**src/rtl/kyber_noise_loader_if.sv**
```systemverilog
// kyber_noise_loader_if: 32-bit write bus into the Baby Kyber accelerator register window
interface kyber_noise_loader_if;
    logic        wen_Req;
    logic [31:0] addr_Req;
    logic [31:0] data_Req;
    logic [7:0]  bytelane_Req;
    modport master(output wen_Req, addr_Req, data_Req, bytelane_Req);
    modport slave(input wen_Req, addr_Req, data_Req, bytelane_Req);
endinterface

```
**src/rtl/kyber_noise_loader.sv**
```systemverilog
// kyber_noise_loader: expands a seed via LFSR into Kyber keygen/encrypt inputs and writes them to the accelerator
module kyber_noise_loader #(
    parameter logic [31:0] BASE_ADDR = 32'h40007000,
    parameter logic [31:0] POLY      = 32'h80200003
) (
    input  logic                         clk,
    input  logic                         rst_n,
    input  logic                         start,
    input  logic [1:0]                   op,
    input  logic [31:0]                  seed,
    input  logic [31:0]                  message,
    output logic                         enable,
    output logic                         busy,
    output logic                         done,
    kyber_noise_loader_if.master         bus
);
    typedef enum logic [3:0] {
        IDLE, GEN_A, GEN_S, GEN_E, TRIG_KG, MSG, GEN_R, GEN_E1, GEN_E2, TRIG_ENC, DONE
    } state_t;

    state_t      state, state_n;
    logic [4:0]  idx, idx_n;
    logic [31:0] l, msg_q, wd, cbd;
    logic [1:0]  op_q;
    logic [11:0] base;
    logic        w, uni;

    assign uni = l[4:0] < 5'd17;
    // -1/0/+1 from l[0]-l[1], sign-extended to 32 bits
    assign cbd = {{31{~l[0] & l[1]}}, l[0] ^ l[1]};

    always_comb begin
        state_n = state;
        w = 1'b0;
        base = 12'h000;
        wd = 32'h0;
        case (state)
            IDLE:     if (start) state_n = op[0] ? GEN_A : (op[1] ? MSG : DONE);
            GEN_A: begin
                w = uni;
                wd = {27'd0, l[4:0]};
                if (uni && idx == 5'd15) state_n = GEN_S;
            end
            GEN_S: begin
                w = 1'b1; base = 12'h040; wd = cbd;
                if (idx == 5'd7) state_n = GEN_E;
            end
            GEN_E: begin
                w = 1'b1; base = 12'h060; wd = cbd;
                if (idx == 5'd7) state_n = TRIG_KG;
            end
            TRIG_KG: begin
                w = 1'b1; base = 12'h164;
                state_n = op_q[1] ? MSG : DONE;
            end
            MSG: begin
                w = 1'b1; base = 12'h080; wd = msg_q;
                state_n = GEN_R;
            end
            GEN_R: begin
                w = 1'b1; base = 12'h084; wd = cbd;
                if (idx == 5'd7) state_n = GEN_E1;
            end
            GEN_E1: begin
                w = 1'b1; base = 12'h0A4; wd = cbd;
                if (idx == 5'd7) state_n = GEN_E2;
            end
            GEN_E2: begin
                w = 1'b1; base = 12'h0C4; wd = cbd;
                if (idx == 5'd3) state_n = TRIG_ENC;
            end
            TRIG_ENC: begin
                w = 1'b1; base = 12'h168;
                state_n = DONE;
            end
            DONE:     state_n = IDLE;
            default:  state_n = IDLE;
        endcase
    end

    // single-write states enter with idx=0, so base+4*idx covers every state
    assign idx_n = (state_n != state) ? 5'd0 : idx + {4'd0, w};

    always_ff @(posedge clk) begin
        if (!rst_n) begin
            state <= IDLE;
            idx <= 5'd0;
            l <= 32'h1;
            op_q <= 2'b00;
            msg_q <= 32'h0;
            enable <= 1'b0;
            busy <= 1'b0;
            done <= 1'b0;
            bus.wen_Req <= 1'b0;
            bus.addr_Req <= 32'h0;
            bus.data_Req <= 32'h0;
            bus.bytelane_Req <= 8'h00;
        end else begin
            state <= state_n;
            idx <= idx_n;
            if (state == IDLE) begin
                if (start) begin
                    l <= (seed == 32'h0) ? 32'h1 : seed;
                    op_q <= op;
                    msg_q <= message;
                end
            end else begin
                l <= (l >> 1) ^ (l[0] ? POLY : 32'h0);
            end
            busy <= state != IDLE;
            enable <= state != IDLE;
            done <= state == DONE;
            bus.wen_Req <= w;
            bus.bytelane_Req <= w ? 8'hFF : 8'h00;
            if (w) begin
                bus.addr_Req <= BASE_ADDR + {20'd0, base + {5'd0, idx, 2'b00}};
                bus.data_Req <= wd;
            end
        end
    end
endmodule

```
**src/flat_wrapper.sv**
```systemverilog
// flat-port wrapper written by rule: the top's interface ports become plain ports
module kyber_noise_loader_flat 
#(
    parameter logic [31:0] BASE_ADDR = 32'h40007000,
    parameter logic [31:0] POLY      = 32'h80200003
)
  (clk, rst_n, start, op, seed, message, enable, busy, done, bus_wen_Req, bus_addr_Req, bus_data_Req, bus_bytelane_Req);
  kyber_noise_loader_if bus_i ();
  input  logic clk;
  input  logic rst_n;
  input  logic start;
  input  logic [1:0] op;
  input  logic [31:0] seed;
  input  logic [31:0] message;
  output logic enable;
  output logic busy;
  output logic done;
  output wire logic [$bits(bus_i.wen_Req)-1:0] bus_wen_Req;
  output wire logic [$bits(bus_i.addr_Req)-1:0] bus_addr_Req;
  output wire logic [$bits(bus_i.data_Req)-1:0] bus_data_Req;
  output wire logic [$bits(bus_i.bytelane_Req)-1:0] bus_bytelane_Req;
  assign bus_wen_Req = bus_i.wen_Req;
  assign bus_addr_Req = bus_i.addr_Req;
  assign bus_data_Req = bus_i.data_Req;
  assign bus_bytelane_Req = bus_i.bytelane_Req;
  kyber_noise_loader #(.BASE_ADDR(BASE_ADDR), .POLY(POLY)) u_core (.clk(clk), .rst_n(rst_n), .start(start), .op(op), .seed(seed), .message(message), .enable(enable), .busy(busy), .done(done), .bus(bus_i));
endmodule
```
**config.mk**
```make
export PLATFORM = ihp-sg13g2
export DESIGN_NAME = kyber_noise_loader_flat
export DESIGN_NICKNAME = d
export VERILOG_FILES = /design/src/rtl/kyber_noise_loader_if.sv /design/src/rtl/kyber_noise_loader.sv /design/src/flat_wrapper.sv
export SDC_FILE = /design/constraint.sdc
export NUM_CORES = 1
export LEC_CHECK = 0
export ABC_AREA = 1
export BUFFER_PORTS_ARGS = -buffer_cell sg13g2_buf_1
export CAP_MARGIN = 20
export CORE_MARGIN = 20
export CORE_UTILIZATION = 40
export DETAILED_ROUTE_END_ITERATION = 7
export GPL_TIMING_DRIVEN = 0
export HOLD_SLACK_MARGIN = 0.1
export PLACE_DENSITY = 0.66
export REMOVE_ABC_BUFFERS = 1
export SLEW_MARGIN = 20
export SYNTH_ARGS = -nofsm -noshare
export SYNTH_HDL_FRONTEND = slang
export SYNTH_SLANG_ARGS = --single-unit
```
**constraint.sdc**
```tcl
create_clock -name clk -period 1.3 [get_ports clk]
set_clock_uncertainty 0.1 [all_clocks]
set_input_delay 0.325 -clock clk [delete_from_list [all_inputs] [get_ports clk]]
set_output_delay 0.325 -clock clk [all_outputs]
set_load 0.01 [all_outputs]
```
# --- Word level (Yosys, flattened, before mapping) ---
# Index checks and enable logic that the tools add are counted.
totals:
  ff_bits: 150
  inputBits: 69
  output_inout_bits: 76
op_classes:
  n_addsub: 3
  n_lt_le_gt_ge: 1
  eq_ne: 15
  muxes: 19
  bitwise_logic: 5
  n_reduce_logical: 8
op_table:
  columns: ["operator", "n"]
  rows:
  - ["2-to-1 mux 32 bit", 4]
  - ["case mux 32 bit (3 select lines)", 1]
  - ["case mux 9 bit (8 select lines)", 1]
  - ["2-to-1 mux 4 bit", 10]
  - ["case mux 4 bit (10 select lines)", 1]
  - ["adder 31 x 12 -> 32 bit (first input constant)", 1]
  - ["logical NOT 32 bit", 1]
  - ["bitwise XOR 31 x 32 -> 32 bit", 1]
  - ["equality test 4 x 3 -> 1 bit (second input constant)", 4]
  - ["equality test 4 bit (second input constant)", 3]
  - ["adder 9 x 7 -> 10 bit", 1]
  - ["equality test 4 x 2 -> 1 bit (second input constant)", 2]
  - ["2-to-1 mux 8 bit", 1]
  - ["OR reduction 8 bit", 1]
  - ["adder 5 x 1 -> 5 bit", 1]
  - ["equality test 5 x 2 -> 1 bit (second input constant)", 1]
  - ["equality test 5 x 3 -> 1 bit (second input constant)", 1]
  - ["equality test 5 x 4 -> 1 bit (second input constant)", 1]
  - ["< comparator 5 bit (second input constant)", 1]
  - ["OR reduction 5 bit", 1]
  - ["equality test 4 x 1 -> 1 bit (second input constant)", 1]
  - ["logical NOT 4 bit", 1]
  - ["inequality test 4 bit", 1]
  - ["nonzero test 4 bit", 1]
  - ["other kinds (8)", 9]

# --- Depth between registers and ports, before layout ---
# Gate-level depths: netlist of run 1.
depth:
  word_depth: 6
  ltp_mapped: 15
  ltp_nobuf: 14

# --- Worst setup path before layout of run 1 ---
# Ideal clock, no wire load.
synth_path:
  path_kind: "register -> register"
  from: "register u_core.state[3]"
  to: "register u_core.bus.addr_Req[7] (netlist name)"
  setup_ps: 120
  arrival_ps: 1063
  required_ps: 1080
  path_slack_ps: 17
  stages_incl_launch_ff: 15
  n_path_buf: 0
  synth_period_minus_slack_ps: 1283
  cell_sequence: "dfrbpq_1 -> inv_2 -> nor2_1 -> nand2_2 -> xnor2_1 -> nand2_1 -> nand2_2 -> nand3_1 -> nand2_2 -> nand2_2 -> nand2_2 -> nand2_1 -> nand2_1 -> nor2b_1 -> nor2b_1"
synth_via:
  elab_chain_cells: 4
synth_lines:
  columns: ["item", "line", "rtl"]
  rows:
  - ["start, declared", "kyber_noise_loader.sv:21", "state_t state, state_n;"]
  - ["start signal, assigned", "kyber_noise_loader.sv:99", "state <= state_n;"]
  - ["equality test 4 bit, or another cell as far along", "kyber_noise_loader.sv:37", "case (state)"]
  - ["case mux 9 bit (8 select lines)", "kyber_noise_loader.sv:37", null]
  - ["adder 9 x 7 -> 10 bit", "kyber_noise_loader.sv:116", "bus.addr_Req <= BASE_ADDR + {20'd0, base + {5'd0, idx, 2'b00}};"]
  - ["adder 31 x 12 -> 32 bit", "kyber_noise_loader.sv:116", null]
# Several ways; a longest one is shown, not always the timed one.
# A chain may end at the register's enable or synchronous reset.

# --- Worst setup path in the final report of run 1 ---
layout_path:
  from: "register u_core.state[3]"
  to: "register u_core.idx[4]"
layout_via:
  elab_chain_cells: 4
layout_lines:
  columns: ["item", "line", "rtl"]
  rows:
  - ["equality test 4 x 3 -> 1 bit, or another cell as far along", "kyber_noise_loader.sv:37", null]
  - ["OR reduction 8 bit (no source line) or case mux 4 bit (10 select lines) (tied branches)", null, null]
  - ["case mux 1 bit (2 select lines) or inequality test 4 bit (tied branches)", "kyber_noise_loader.sv:37, kyber_noise_loader.sv:82", null]
  - ["adder 5 x 1 -> 5 bit or OR reduction 2 bit (tied branches)", null, null]
  - ["end signal, assigned", "kyber_noise_loader.sv:100", "idx <= idx_n;"]
  - ["end, declared", "kyber_noise_loader.sv:22", "logic [4:0] idx, idx_n;"]
# Several ways; a longest one is shown, not always the timed one.

==> results of run 1 <==
[final timing paths]
path                                       startpoint                                  end  slack (ns)  depth (start not counted)
hold reg to reg   u_core.bus.data_Req[3]$_SDFFE_PN0P_  u_core.bus.data_Req[3]$_SDFFE_PN0P_        0.19                          2
setup / recovery           u_core.state[3]$_SDFF_PN0_             u_core.idx[4]$_SDFF_PP0_       -0.21                         15
setup reg to reg           u_core.state[3]$_SDFF_PN0_             u_core.idx[4]$_SDFF_PP0_       -0.21                         15
hold / removal                               seed[19]            u_core.l[19]$_SDFFE_PN0P_        0.13                          3
[cell type report]
class	instances	area, sq um
repair buffers	321	3670
flip-flops and latches	117	5740
tie cells	138	1000
clock buffers	49	1500
inverters	66	432
multi-input cells	384	3820
clock inverters	11	59.9
fillers	1273	9370
[cells in the mapped netlist]
cell / n / area, sq um
a22oi_1: 23 / 250
a21oi_2: 2 / 29.0
nand2_2: 11 / 120
dfrbpq_1: 117 / 5730
a21o_1: 1 / 12.7
nor2_1: 72 / 523
inv_1: 57 / 310
inv_4: 4 / 43.5
nor3_1: 5 / 45.4
nor4_1: 9 / 98.0
nand2b_1: 5 / 45.4
nand3_1: 10 / 90.7
inv_2: 5 / 36.3
buf_8: 2 / 47.2
buf_2: 6 / 54.4
nor3_2: 3 / 49.0
a221oi_1: 40 / 581
nand3b_1: 2 / 25.4
tielo: 1 / 7.26
a21oi_1: 70 / 635
nand4_1: 5 / 54.4
o21ai_1: 51 / 463
nor2b_1: 9 / 81.6
buf_4: 4 / 58.1
tiehi: 1 / 7.26
xnor2_1: 8 / 116
xor2_1: 1 / 14.5
buf_1: 65 / 472
nor2_2: 9 / 98.0
nand2_1: 47 / 341
nor2b_2: 1 / 12.7
[power by group through the flow]
stage / Clock, mW / Sequential, mW / Combinational (mW)
after floorplan: 0 / 5.88 / 0.921
after global placement: 0 / 5.85 / 1.54
after detailed placement: 0 / 5.87 / 1.68
after CTS: 5.15 / 5.84 / 2.60
after global routing: 5.34 / 5.87 / 3.04
final: 5.09 / 5.83 / 2.80
[metrics by stage]
stage          util (%)  hold slack [ns]  TNS, ns  setup slack, ns  std cells
2_1_floorplan         -            0.168   -67.68            -1.17        705
3_3_place_gp       45.7            0.181  -197.49            -2.24        828
3_5_place_dp       47.5            0.181   -56.29            -1.05        893
4_1_cts            62.0            0.104    -5.38           -0.206       1067
5_1_grt            63.4            0.119   -13.52           -0.292       1086
6_report           63.4            0.125    -6.23           -0.207       1086
[what timing repair did]
item                       CTS  global route
setup endpoints to repair  117           112
hold buffers                58             0
gates resized for setup    138            42
setup buffers               61            24
gates cloned                 0             0
hold endpoints to repair    58             0
pin swaps                   27            33
[routing by layer]
metal / vias up / global-route usage [%] / wire length [um]
Metal2: 2551 / 22.6 / 14500
Metal3: 176 / 12.7 / 11100
Metal1: 3026 / - / -
Metal5: - / 0 / 0
Metal4: 0 / 0.0216 / 1070
[registers in the layout (all words and copies together) (netlist names)]
signal and cells:
u_core.bus.data_Req 32, u_core.l 32, u_core.msg_q 32, u_core.bus.addr_Req 8, u_core.idx 5, u_core.state 4, u_core.bus.bytelane_Req 1, u_core.done 1
u_core.enable 1, u_core.op_q 1
[worst min-delay path, delay by kind of cell]
family                 cells  cell delay, ns
AO/OA/AOI/OAI              1            0.08
AND/OR/NAND/NOR            1            0.05
buffers and inverters      1            0.07
[cells by family after synthesis]
group / after synthesis
simple gates: 188
compound gates: 187
buf+inv: 143
flops: 117
xor+xnor: 9
other cells: 2
==> results_dict.tcl, run 1 <==
set metrics [dict create \
    relSlewSlack_pct 91.4 \
    cts_tree "built" \
    worst_pin_slew_ns 0.215 \
    synth-seq-cells 117 \
    initialDrtViolationCount 391 \
    yosys_warnings 1 \
    p_clk_share_pct 37.1 \
    nets 1146 \
    worstPathCellList "nor2_2, nand2_2, buf_8, nor2b_2, buf_8, buf_16, buf_16, inv_16, a21oi_2, nor2_2, nand3_1, nor2_1, o21ai_1, buf_4, nor2_1" \
    violations "fanout limit, setup timing" \
    switchingPower_mw 3.02 \
    syn-cell-area_sq_mm 0.0105 \
    grt_antenna_before_repair 0 \
    grt_max_degree 17 \
    hold_viol 0 \
    ys_seq_area_share_pct 54.8 \
    crit_path_start_kind "flop" \
    seqPwrFrac_pct 42.5 \
    synth-simple-area-share_pct 15.2 \
    io_pins 145 \
    io_buffers 123 \
    nWellTaps 0 \
    cp_data_arrival_time_ns 1.65 \
    critical_path.max_stage_delay_ns 0.19 \
    avgSynthCellArea_sq_um 16.2 \
    finalCritPeriodShare_pct 116 \
    clk_pin_slew_ns 0.02 \
    cts.sinks 117 \
    crit_buf_inv 6 \
    wl_per_cell_um 24.5 \
    antenna_cells 0 \
    stdcell_area_sq_mm 0.0162 \
    vias 5753 \
    synth_compound_area_share_pct 18.8 \
    worst_ir_drop_vdd_v 0.0164 \
    drt-pass1-iter-count 4 \
    gp_congestion 0.558 \
    cts_buffers 49 \
    syn_inst 646 \
    vias_per_cell 5.30 \
    cap_viol_max_count 0 \
    root_buffer "buf_8" \
    core_area_sq_mm 0.0256 \
    layout_common_cells "buf_1, tiehi, dfrbpq_1" \
    status "finished with violations" \
    endpoint_kind "flop" \
    placed_area_sq_mm 0.0122 \
    critPathKind "reg -> reg" \
    p_leak_nw 720 \
    die_area_sq_mm 0.0407 \
    cts_htree_levels 5 \
    overflow 0 \
    synthXorXnorAreaFrac_pct 1.25 \
    dieHeight_um 202 \
    final_max_slew_viol_count 0 \
    p_comb_share_pct 20.4 \
    crit_slowest_cell "dfrbpq_2" \
    grt_pass1_wl_mm 40.3 \
    setup_ws_ns -0.207 \
    syn2layout_area_growth_pct 55.3 \
    core.rowCount 42 \
    grt_pass1_vias 5854 \
    track_usage_pct 8.56 \
    critPathMaxFanout 5 \
    min_period_ns 1.51 \
    layout_commonest_cell "buf_1" \
    cp.required_ns 1.45 \
    drive_above_1_share_pct 17.7 \
    routed_wl_mm 26.6 \
    synth.distinct_cells 31 \
    fmax_ghz 0.664 \
    synth.area.mux_share_pct 0 \
    clk_latency_ns 0.37 \
    path_delay_family "buffers and inverters" \
    die_w_um 202 \
    setup_viol 83 \
    postRouteAntennaNets 0 \
    drv_fanout 1 \
    hold_path_class "in -> reg" \
    synth_comb_area_leader "compound AO/OA/AOI/OAI gates" \
    hpwl_mm 18.5 \
    p_sw_share_pct 22.0 \
    initial_core_util_pct 40.8 \
    p_int_mw 10.7 \
    rsz0062_at_grt "yes" \
    drc 0 \
    power_mw 13.7 \
    power_density_mw_per_mm2 845 \
    clock_path_buffers 3 \
]
(Power assumes the default switching activity.)
==> run 2: changes to the inputs <==
--- a/config.mk
+++ b/config.mk
@@ -5,15 +5,15 @@
 export SDC_FILE = /design/constraint.sdc
 export NUM_CORES = 1
 export LEC_CHECK = 0
-export ABC_AREA = 1
 export BUFFER_PORTS_ARGS = -buffer_cell sg13g2_buf_1
 export CAP_MARGIN = 20
 export CORE_MARGIN = 20
 export CORE_UTILIZATION = 40
 export DETAILED_ROUTE_END_ITERATION = 7
+export GPL_ROUTABILITY_DRIVEN = 0
 export GPL_TIMING_DRIVEN = 0
 export HOLD_SLACK_MARGIN = 0.1
-export PLACE_DENSITY = 0.66
+export PLACE_DENSITY = 0.65
 export REMOVE_ABC_BUFFERS = 1
 export SLEW_MARGIN = 20
 export SYNTH_ARGS = -nofsm -noshare
==> constraint.sdc (replaced) <==
create_clock -name clk -period 1.34 [get_ports clk]
set_clock_uncertainty 0.1 [all_clocks]
set_input_delay 0.335 -clock clk [delete_from_list [all_inputs] [get_ports clk]]
set_output_delay 0.335 -clock clk [all_outputs]
set_load 0.01 [all_outputs]
==> run 2 against run 1 <==
  * The flow still finishes with violations (fanout limit, setup timing)
  * Sequential share of layout area decreased by 2.8 points
  * Highest routed layer is now Metal5
  * Clock power decreased by 2%
  * Via count increased by 7.3%
  * Register-to-register slack improved by 0.03 ns
  * Final cell count increased by 4.1%
  * First-iteration DRC count decreased by 13%
  * Worst hold slack got worse by 0.015 ns
==> results_dict.tcl, run 2 <==
set metrics [dict create \
    nWellTaps 0 \
    postRouteAntennaNets 0 \
    die_w_um 210 \
    syn2layout_area_growth_pct 51.5 \
    synth-simple-area-share_pct 20.7 \
    min_period_ns 1.52 \
    grt_antenna_before_repair 0 \
    initial_core_util_pct 41.1 \
    core.rowCount 44 \
    worst_ir_drop_vdd_v 0.0128 \
    clk_latency_ns 0.37 \
    multiInputGateArea_sq_mm 0.00520 \
    layout_common_cells "buf_1, tiehi, dfrbpq_1" \
    synthXorXnorAreaFrac_pct 1.50 \
    cts_buffers 49 \
    cts.sinks 117 \
    io_pins 145 \
    endpoint_kind "flop" \
    synth-seq-cells 117 \
    clk_pin_slew_ns 0.03 \
    synth_top_area_share_pct 49.3 \
    hold_path_class "in -> reg" \
    yosys_warnings 1 \
    cap_viol_max_count 0 \
    wl_per_cell_um 26.4 \
    setup_viol 89 \
    cp.required_ns 1.49 \
    ys_seq_area_share_pct 49.3 \
    drive_above_1_share_pct 22.7 \
    fin_util_pct 62.3 \
    hpwl_mm 20.4 \
    grt_pass1_wl_mm 43.1 \
    layout_commonest_cell "buf_1" \
    worst_pin_slew_ns 0.288 \
    cts_tree "built" \
    crit_path_start_kind "flop" \
    dominantRegCellSynth "dfrbpq_1" \
    violations "fanout limit, setup timing" \
    root_buffer "buf_8" \
    synth_common_cells "dfrbpq_1, nand2_1, a21oi_1" \
    final_max_slew_viol_count 0 \
    synth_top_cell_by_area "dfrbpq_1" \
    regArea_sq_mm 0.00574 \
    synth.area.mux_share_pct 4.84 \
    fmax_ghz 0.658 \
    initialDrtViolationCount 341 \
    overflow 0 \
    drt-pass1-iter-count 4 \
    p_leak_nw 817 \
    fillerInstances 1447 \
    hold_viol 0 \
    critPathMaxFanout 8 \
    drc 0 \
    cp_data_arrival_time_ns 1.67 \
    vias_per_cell 5.46 \
    syn-cell-area_sq_mm 0.0116 \
    nets 1191 \
    synth.distinct_cells 42 \
    synth_comb_area_leader "simple AND/OR/NAND/NOR gates" \
    clock_path_buffers 3 \
    syn_inst 726 \
    finalCritPeriodShare_pct 114 \
    drv_fanout 1 \
    antenna_cells 0 \
    worstHoldPathCells 3 \
    critPathKind "reg -> reg" \
    track_usage_pct 8.55 \
    r2r_cells 12 \
    io_buffers 123 \
    r2r_slack_ns -0.18 \
    die_area_sq_mm 0.0443 \
    avgSynthCellArea_sq_um 16.0 \
    grt_pass1_vias 6154 \
    synth_compound_area_share_pct 14.3 \
    top_regs "u_core.bus.data_Req: 32 flops, u_core.l: 32 flops, u_core.msg_q: 32 flops" \
    routed_wl_mm 29.9 \
    rsz0062_at_grt "yes" \
    hold_ws_ns 0.111 \
    dieHeight_um 210 \
    setup_ws_ns -0.181 \
    grt_max_degree 17 \
    relSlewSlack_pct 88.5 \
    pre_cts_slack_ns -1.41 \
    status "finished with violations" \
    vias 6173 \
    core_area_sq_mm 0.0283 \
    power_density_mw_per_mm2 813 \
    cts_htree_levels 5 \
    synthTopCellsByArea "dfrbpq_1, a21oi_1, nand2_1, mux2_1, o21ai_1" \
]
[run 2: cell count changes after synthesis, sizes merged, moves of 17 or more]
cell | previous run | this run
a22oi | 23 | 5
nor2 | 81 | 56
nand2b | 5 | 38
a21oi | 72 | 105
a221oi | 40 | 7
and2 | 0 | 17
mux2 | 0 | 31
nand2 | 58 | 118
inv | 66 | 9
[run 2: cells by family (layout without fill, tap and decap cells)]
kind of cell / Yosys count / count (layout)
AND/OR/NAND/NOR: 287 / 287
AO/OA/AOI/OAI: 176 / 176
flip-flops: 117 / 117
buffers and inverters: 101 / 370
multiplexers: 31 / 31
XOR/XNOR: 12 / 12
other: 2 / 138
[run 2: final cells by class]
class	instances	share of cell area (%)
Timing Repair Buffer	301	22.9
Multi-Input combinational cell	506	29.5
Tie cell	138	5.69
Clock inverter	11	0.340
Clock buffer	49	8.54
Sequential cell	117	32.6
Inverter	9	0.443
[run 2: timing repair]
item / in CTS / in global routing
pin swaps: 31 / 79
endpoints found under the hold margin: 34 / 0
setup buffers: 41 / 38
gates resized for setup: 143 / 170
hold buffers: 34 / 0
endpoints found under the setup margin: 117 / 114
[run 2: final timing paths]
kind	startpoint	end
setup / recovery	u_core.state[0]$_SDFF_PN0_	u_core.state[2]$_SDFF_PN0_
hold / removal	seed[0]	u_core.l[0]$_SDFFE_PN1P_
hold reg to reg	u_core.bus.addr_Req[2]$_SDFFE_PN0P_	u_core.bus.addr_Req[2]$_SDFFE_PN0P_
setup reg to reg	u_core.state[0]$_SDFF_PN0_	u_core.state[2]$_SDFF_PN0_
[run 2: layer usage]
layer   routed length, um  GRT usage, %  vias to the layer above  part of all wire (%)
Metal1                  -             -                     3181                     -
Metal4               1040         0.119                        9                   3.5
Metal3              12100          12.9                      185                    40
Metal2              16700          22.3                     2798                    56
Metal5                 63             0                        -                  0.21
[run 2: power breakdown]
| group | switching, mW | internal [mW] |
|---|---|---|
| sequential | 0.224 | 5.51 |
| combinational | 1.61 | 1.99 |
| clock | 1.43 | 3.56 |
[run 2: metrics by stage]
step | cell area, sq um | setup TNS, ns | total power, mW | instances
final | 17600 | -5.87 | 14.3 | 1131
after global routing | 17600 | -11.33 | 14.9 | 1131
after CTS | 16200 | -11.45 | 13.5 | 1102
after detailed placement | 13100 | -87.96 | 7.78 | 971
after global placement | 12500 | -220.70 | 7.69 | 893
after floorplan | 11600 | -104.71 | 6.95 | 770
[run 2: critical path: stages, from the launching register on]
cell      delay, ns
dfrbpq_2       0.19
buf_8          0.09
nor4_2         0.13
buf_2          0.13
buf_1          0.10
buf_8          0.09
buf_16         0.07
buf_8          0.06
buf_16         0.06
nand4_1        0.11
and2_1         0.10
o21ai_1        0.05
and2_1         0.12
==> run 3: changes to the inputs <==
--- a/config.mk
+++ b/config.mk
@@ -13,7 +13,7 @@
 export GPL_ROUTABILITY_DRIVEN = 0
 export GPL_TIMING_DRIVEN = 0
 export HOLD_SLACK_MARGIN = 0.1
-export PLACE_DENSITY = 0.65
+export PLACE_DENSITY = 0.63
 export REMOVE_ABC_BUFFERS = 1
 export SLEW_MARGIN = 20
 export SYNTH_ARGS = -nofsm -noshare
==> constraint.sdc (replaced) <==
create_clock -name clk -period 2 [get_ports clk]
set_clock_uncertainty 0.1 [all_clocks]
set_input_delay 0.5 -clock clk [delete_from_list [all_inputs] [get_ports clk]]
set_output_delay 0.5 -clock clk [all_outputs]
set_load 0.01 [all_outputs]
==> run 3 against run 2 <==
  * The run ends with fanout limit unresolved
  * Worst hold slack improved by 0.082 ns
  * First-iteration DRC count decreased by 3.2%
  * Maximum frequency decreased by 19%
  * Sequential share of layout area increased by 6.4 points
  * Setup slack improved by 0.31 ns
  * Total power decreased by 40%
  * Non-clock buffer count decreased by 98
  * Die area unchanged
  * Core utilization decreased by 10 points
  * Via count decreased by 9.0%
  * Global-route usage decreased by 0.51 points
  * Critical path depth decreased by 2
  * Critical path type unchanged
  * Largest cell class unchanged
  * Highest routed layer unchanged
==> results_dict.tcl, run 3 (synthesis results as in run 2) <==
set metrics [dict create \
    routed_wl_mm 26.6 \
    dieHeight_um 210 \
    drt-pass1-iter-count 4 \
    postRouteAntennaNets 0 \
    cp-startpoint "u_core.state[2]$_SDFF_PN0_" \
    cts.sinks 117 \
    dp.cells 971 \
    setup_ws_ns 0.132 \
    pre_cts_slack_ns -0.675 \
    p_leak_nw 918 \
    cts_htree_levels 5 \
    fmax_ghz 0.535 \
    grt_pass1_vias 5632 \
    nWellTaps 0 \
    grt_pass1_wl_mm 40.3 \
    status "finished with violations" \
    layout_common_cells "buf_1, dfrbpq_1, tiehi" \
    finalCritPeriodShare_pct 93.4 \
    min_period_ns 1.87 \
    fin_util_pct 52.0 \
    vias 5618 \
    clk_latency_ns 0.37 \
    hold_path_class "reg -> reg" \
    r2r_slack_ns 0.13 \
    placed_area_sq_mm 0.0131 \
    hold_viol 0 \
    setup_tns_ns 0 \
    die_area_sq_mm 0.0443 \
    drc 0 \
    relSlewSlack_pct 87.5 \
    antenna_cells 0 \
    crit_path_start_kind "flop" \
    cp_data_arrival_time_ns 2.00 \
    io_buffers 123 \
    r2r_cells 10 \
    fin_cells 1033 \
    top_regs "u_core.bus.data_Req: 32 flops, u_core.l: 32 flops, u_core.msg_q: 32 flops" \
    track_usage_pct 8.04 \
    root_buffer "buf_8" \
    stdcell_area_sq_mm 0.0147 \
    setup_viol 0 \
    initialDrtViolationCount 330 \
    syn2layout_area_growth_pct 26.5 \
    clk_pin_slew_ns 0.03 \
    critPathCapture "u_core.bus.data_Req[20]$_SDFFE_PN0P_" \
    hp-start "u_core.bus.addr_Req[4]$_SDFFE_PN0P_" \
    violations "fanout limit" \
    die_w_um 210 \
    drive_above_1_share_pct 7.94 \
    cts_tree "built" \
    worst_ir_drop_vdd_v 0.0116 \
    nets 1093 \
    grt_max_degree 17 \
    cp.required_ns 2.13 \
    r2r-start "u_core.state[2]$_SDFF_PN0_" \
    vias_per_cell 5.44 \
    hpwl_mm 20.4 \
    grt_antenna_before_repair 0 \
    r2r_end "u_core.bus.data_Req[20]$_SDFFE_PN0P_" \
    cts_buffers 49 \
    core.rowCount 44 \
    critPathMaxFanout 8 \
    clock_path_buffers 3 \
    critPathKind "reg -> reg" \
    drv_fanout 1 \
    endpoint_kind "flop" \
    overflow 0 \
    cap_viol_max_count 0 \
    final_max_slew_viol_count 0 \
    initial_core_util_pct 41.1 \
    core_area_sq_mm 0.0283 \
    wl_per_cell_um 25.8 \
    layout_commonest_cell "buf_1" \
    power_density_mw_per_mm2 581 \
    io_pins 145 \
    worst_pin_slew_ns 0.313 \
]
[run 3: area by class of cell]
type / count / area [sq um]
Clock buffer: 49 / 1500
Clock inverter: 11 / 59.9
Fill cell: 1674 / 13600
Inverter: 9 / 58.1
Multi-Input combinational cell: 506 / 4820
Sequential cell: 117 / 5730
Tie cell: 138 / 1000
Timing Repair Buffer: 203 / 1540
[run 3: worst min-delay path by stage]
stage / end / slack (ns) / depth (start not counted)
floorplan: u_core.msg_q[0]$_SDFFE_PN0P_ / 0.18 / 2
global placement: u_core.bus.addr_Req[2]$_SDFFE_PN0P_ / 0.18 / 2
detailed placement: u_core.l[16]$_SDFFE_PN0P_ / 0.19 / 2
CTS: u_core.msg_q[24]$_SDFFE_PN0P_ / 0.18 / 3
global route: u_core.msg_q[22]$_SDFFE_PN0P_ / 0.18 / 3
finish: u_core.bus.addr_Req[4]$_SDFFE_PN0P_ / 0.19 / 2
[run 3: critical path: stages (launching register included)]
cell      delay, ns
dfrbpq_1       0.17
buf_1          0.13
buf_2          0.15
o21ai_1        0.16
and2_1         0.15
a21o_2         0.11
buf_1          0.15
buf_1          0.25
buf_1          0.19
o21ai_1        0.08
nor2_1         0.08
[run 3: power by group]
group          total (mW)  switching [mW]  internal, mW
clock network        3.33           0.946          2.38
registers            3.83           0.140          3.69
logic                1.39           0.844         0.546
total                8.54            1.93          6.61
[run 3: metal layers]
layer   track usage (%)  vias up  share of wire [%]  wire, um
Metal5                0        -             0.0075         2
Metal4            0.119        2                3.6       959
Metal3             12.1      127                 42     11300
Metal2             21.0     2505                 54     14400
Metal1                -     2984                  -         -
[run 3: stage by stage]
step | power (mW) | hold WS (ns)
global placement | 5.15 | 0.182
global route | 8.92 | 0.178
detailed placement | 5.21 | 0.188
floorplan | 4.66 | 0.178
CTS | 8.58 | 0.176
finish | 8.54 | 0.192
[run 3: repair_timing]
item,CTS,global route
endpoints found under the setup margin,35,25
hold buffers,0,0
setup buffers,0,2
gates resized for setup,16,6
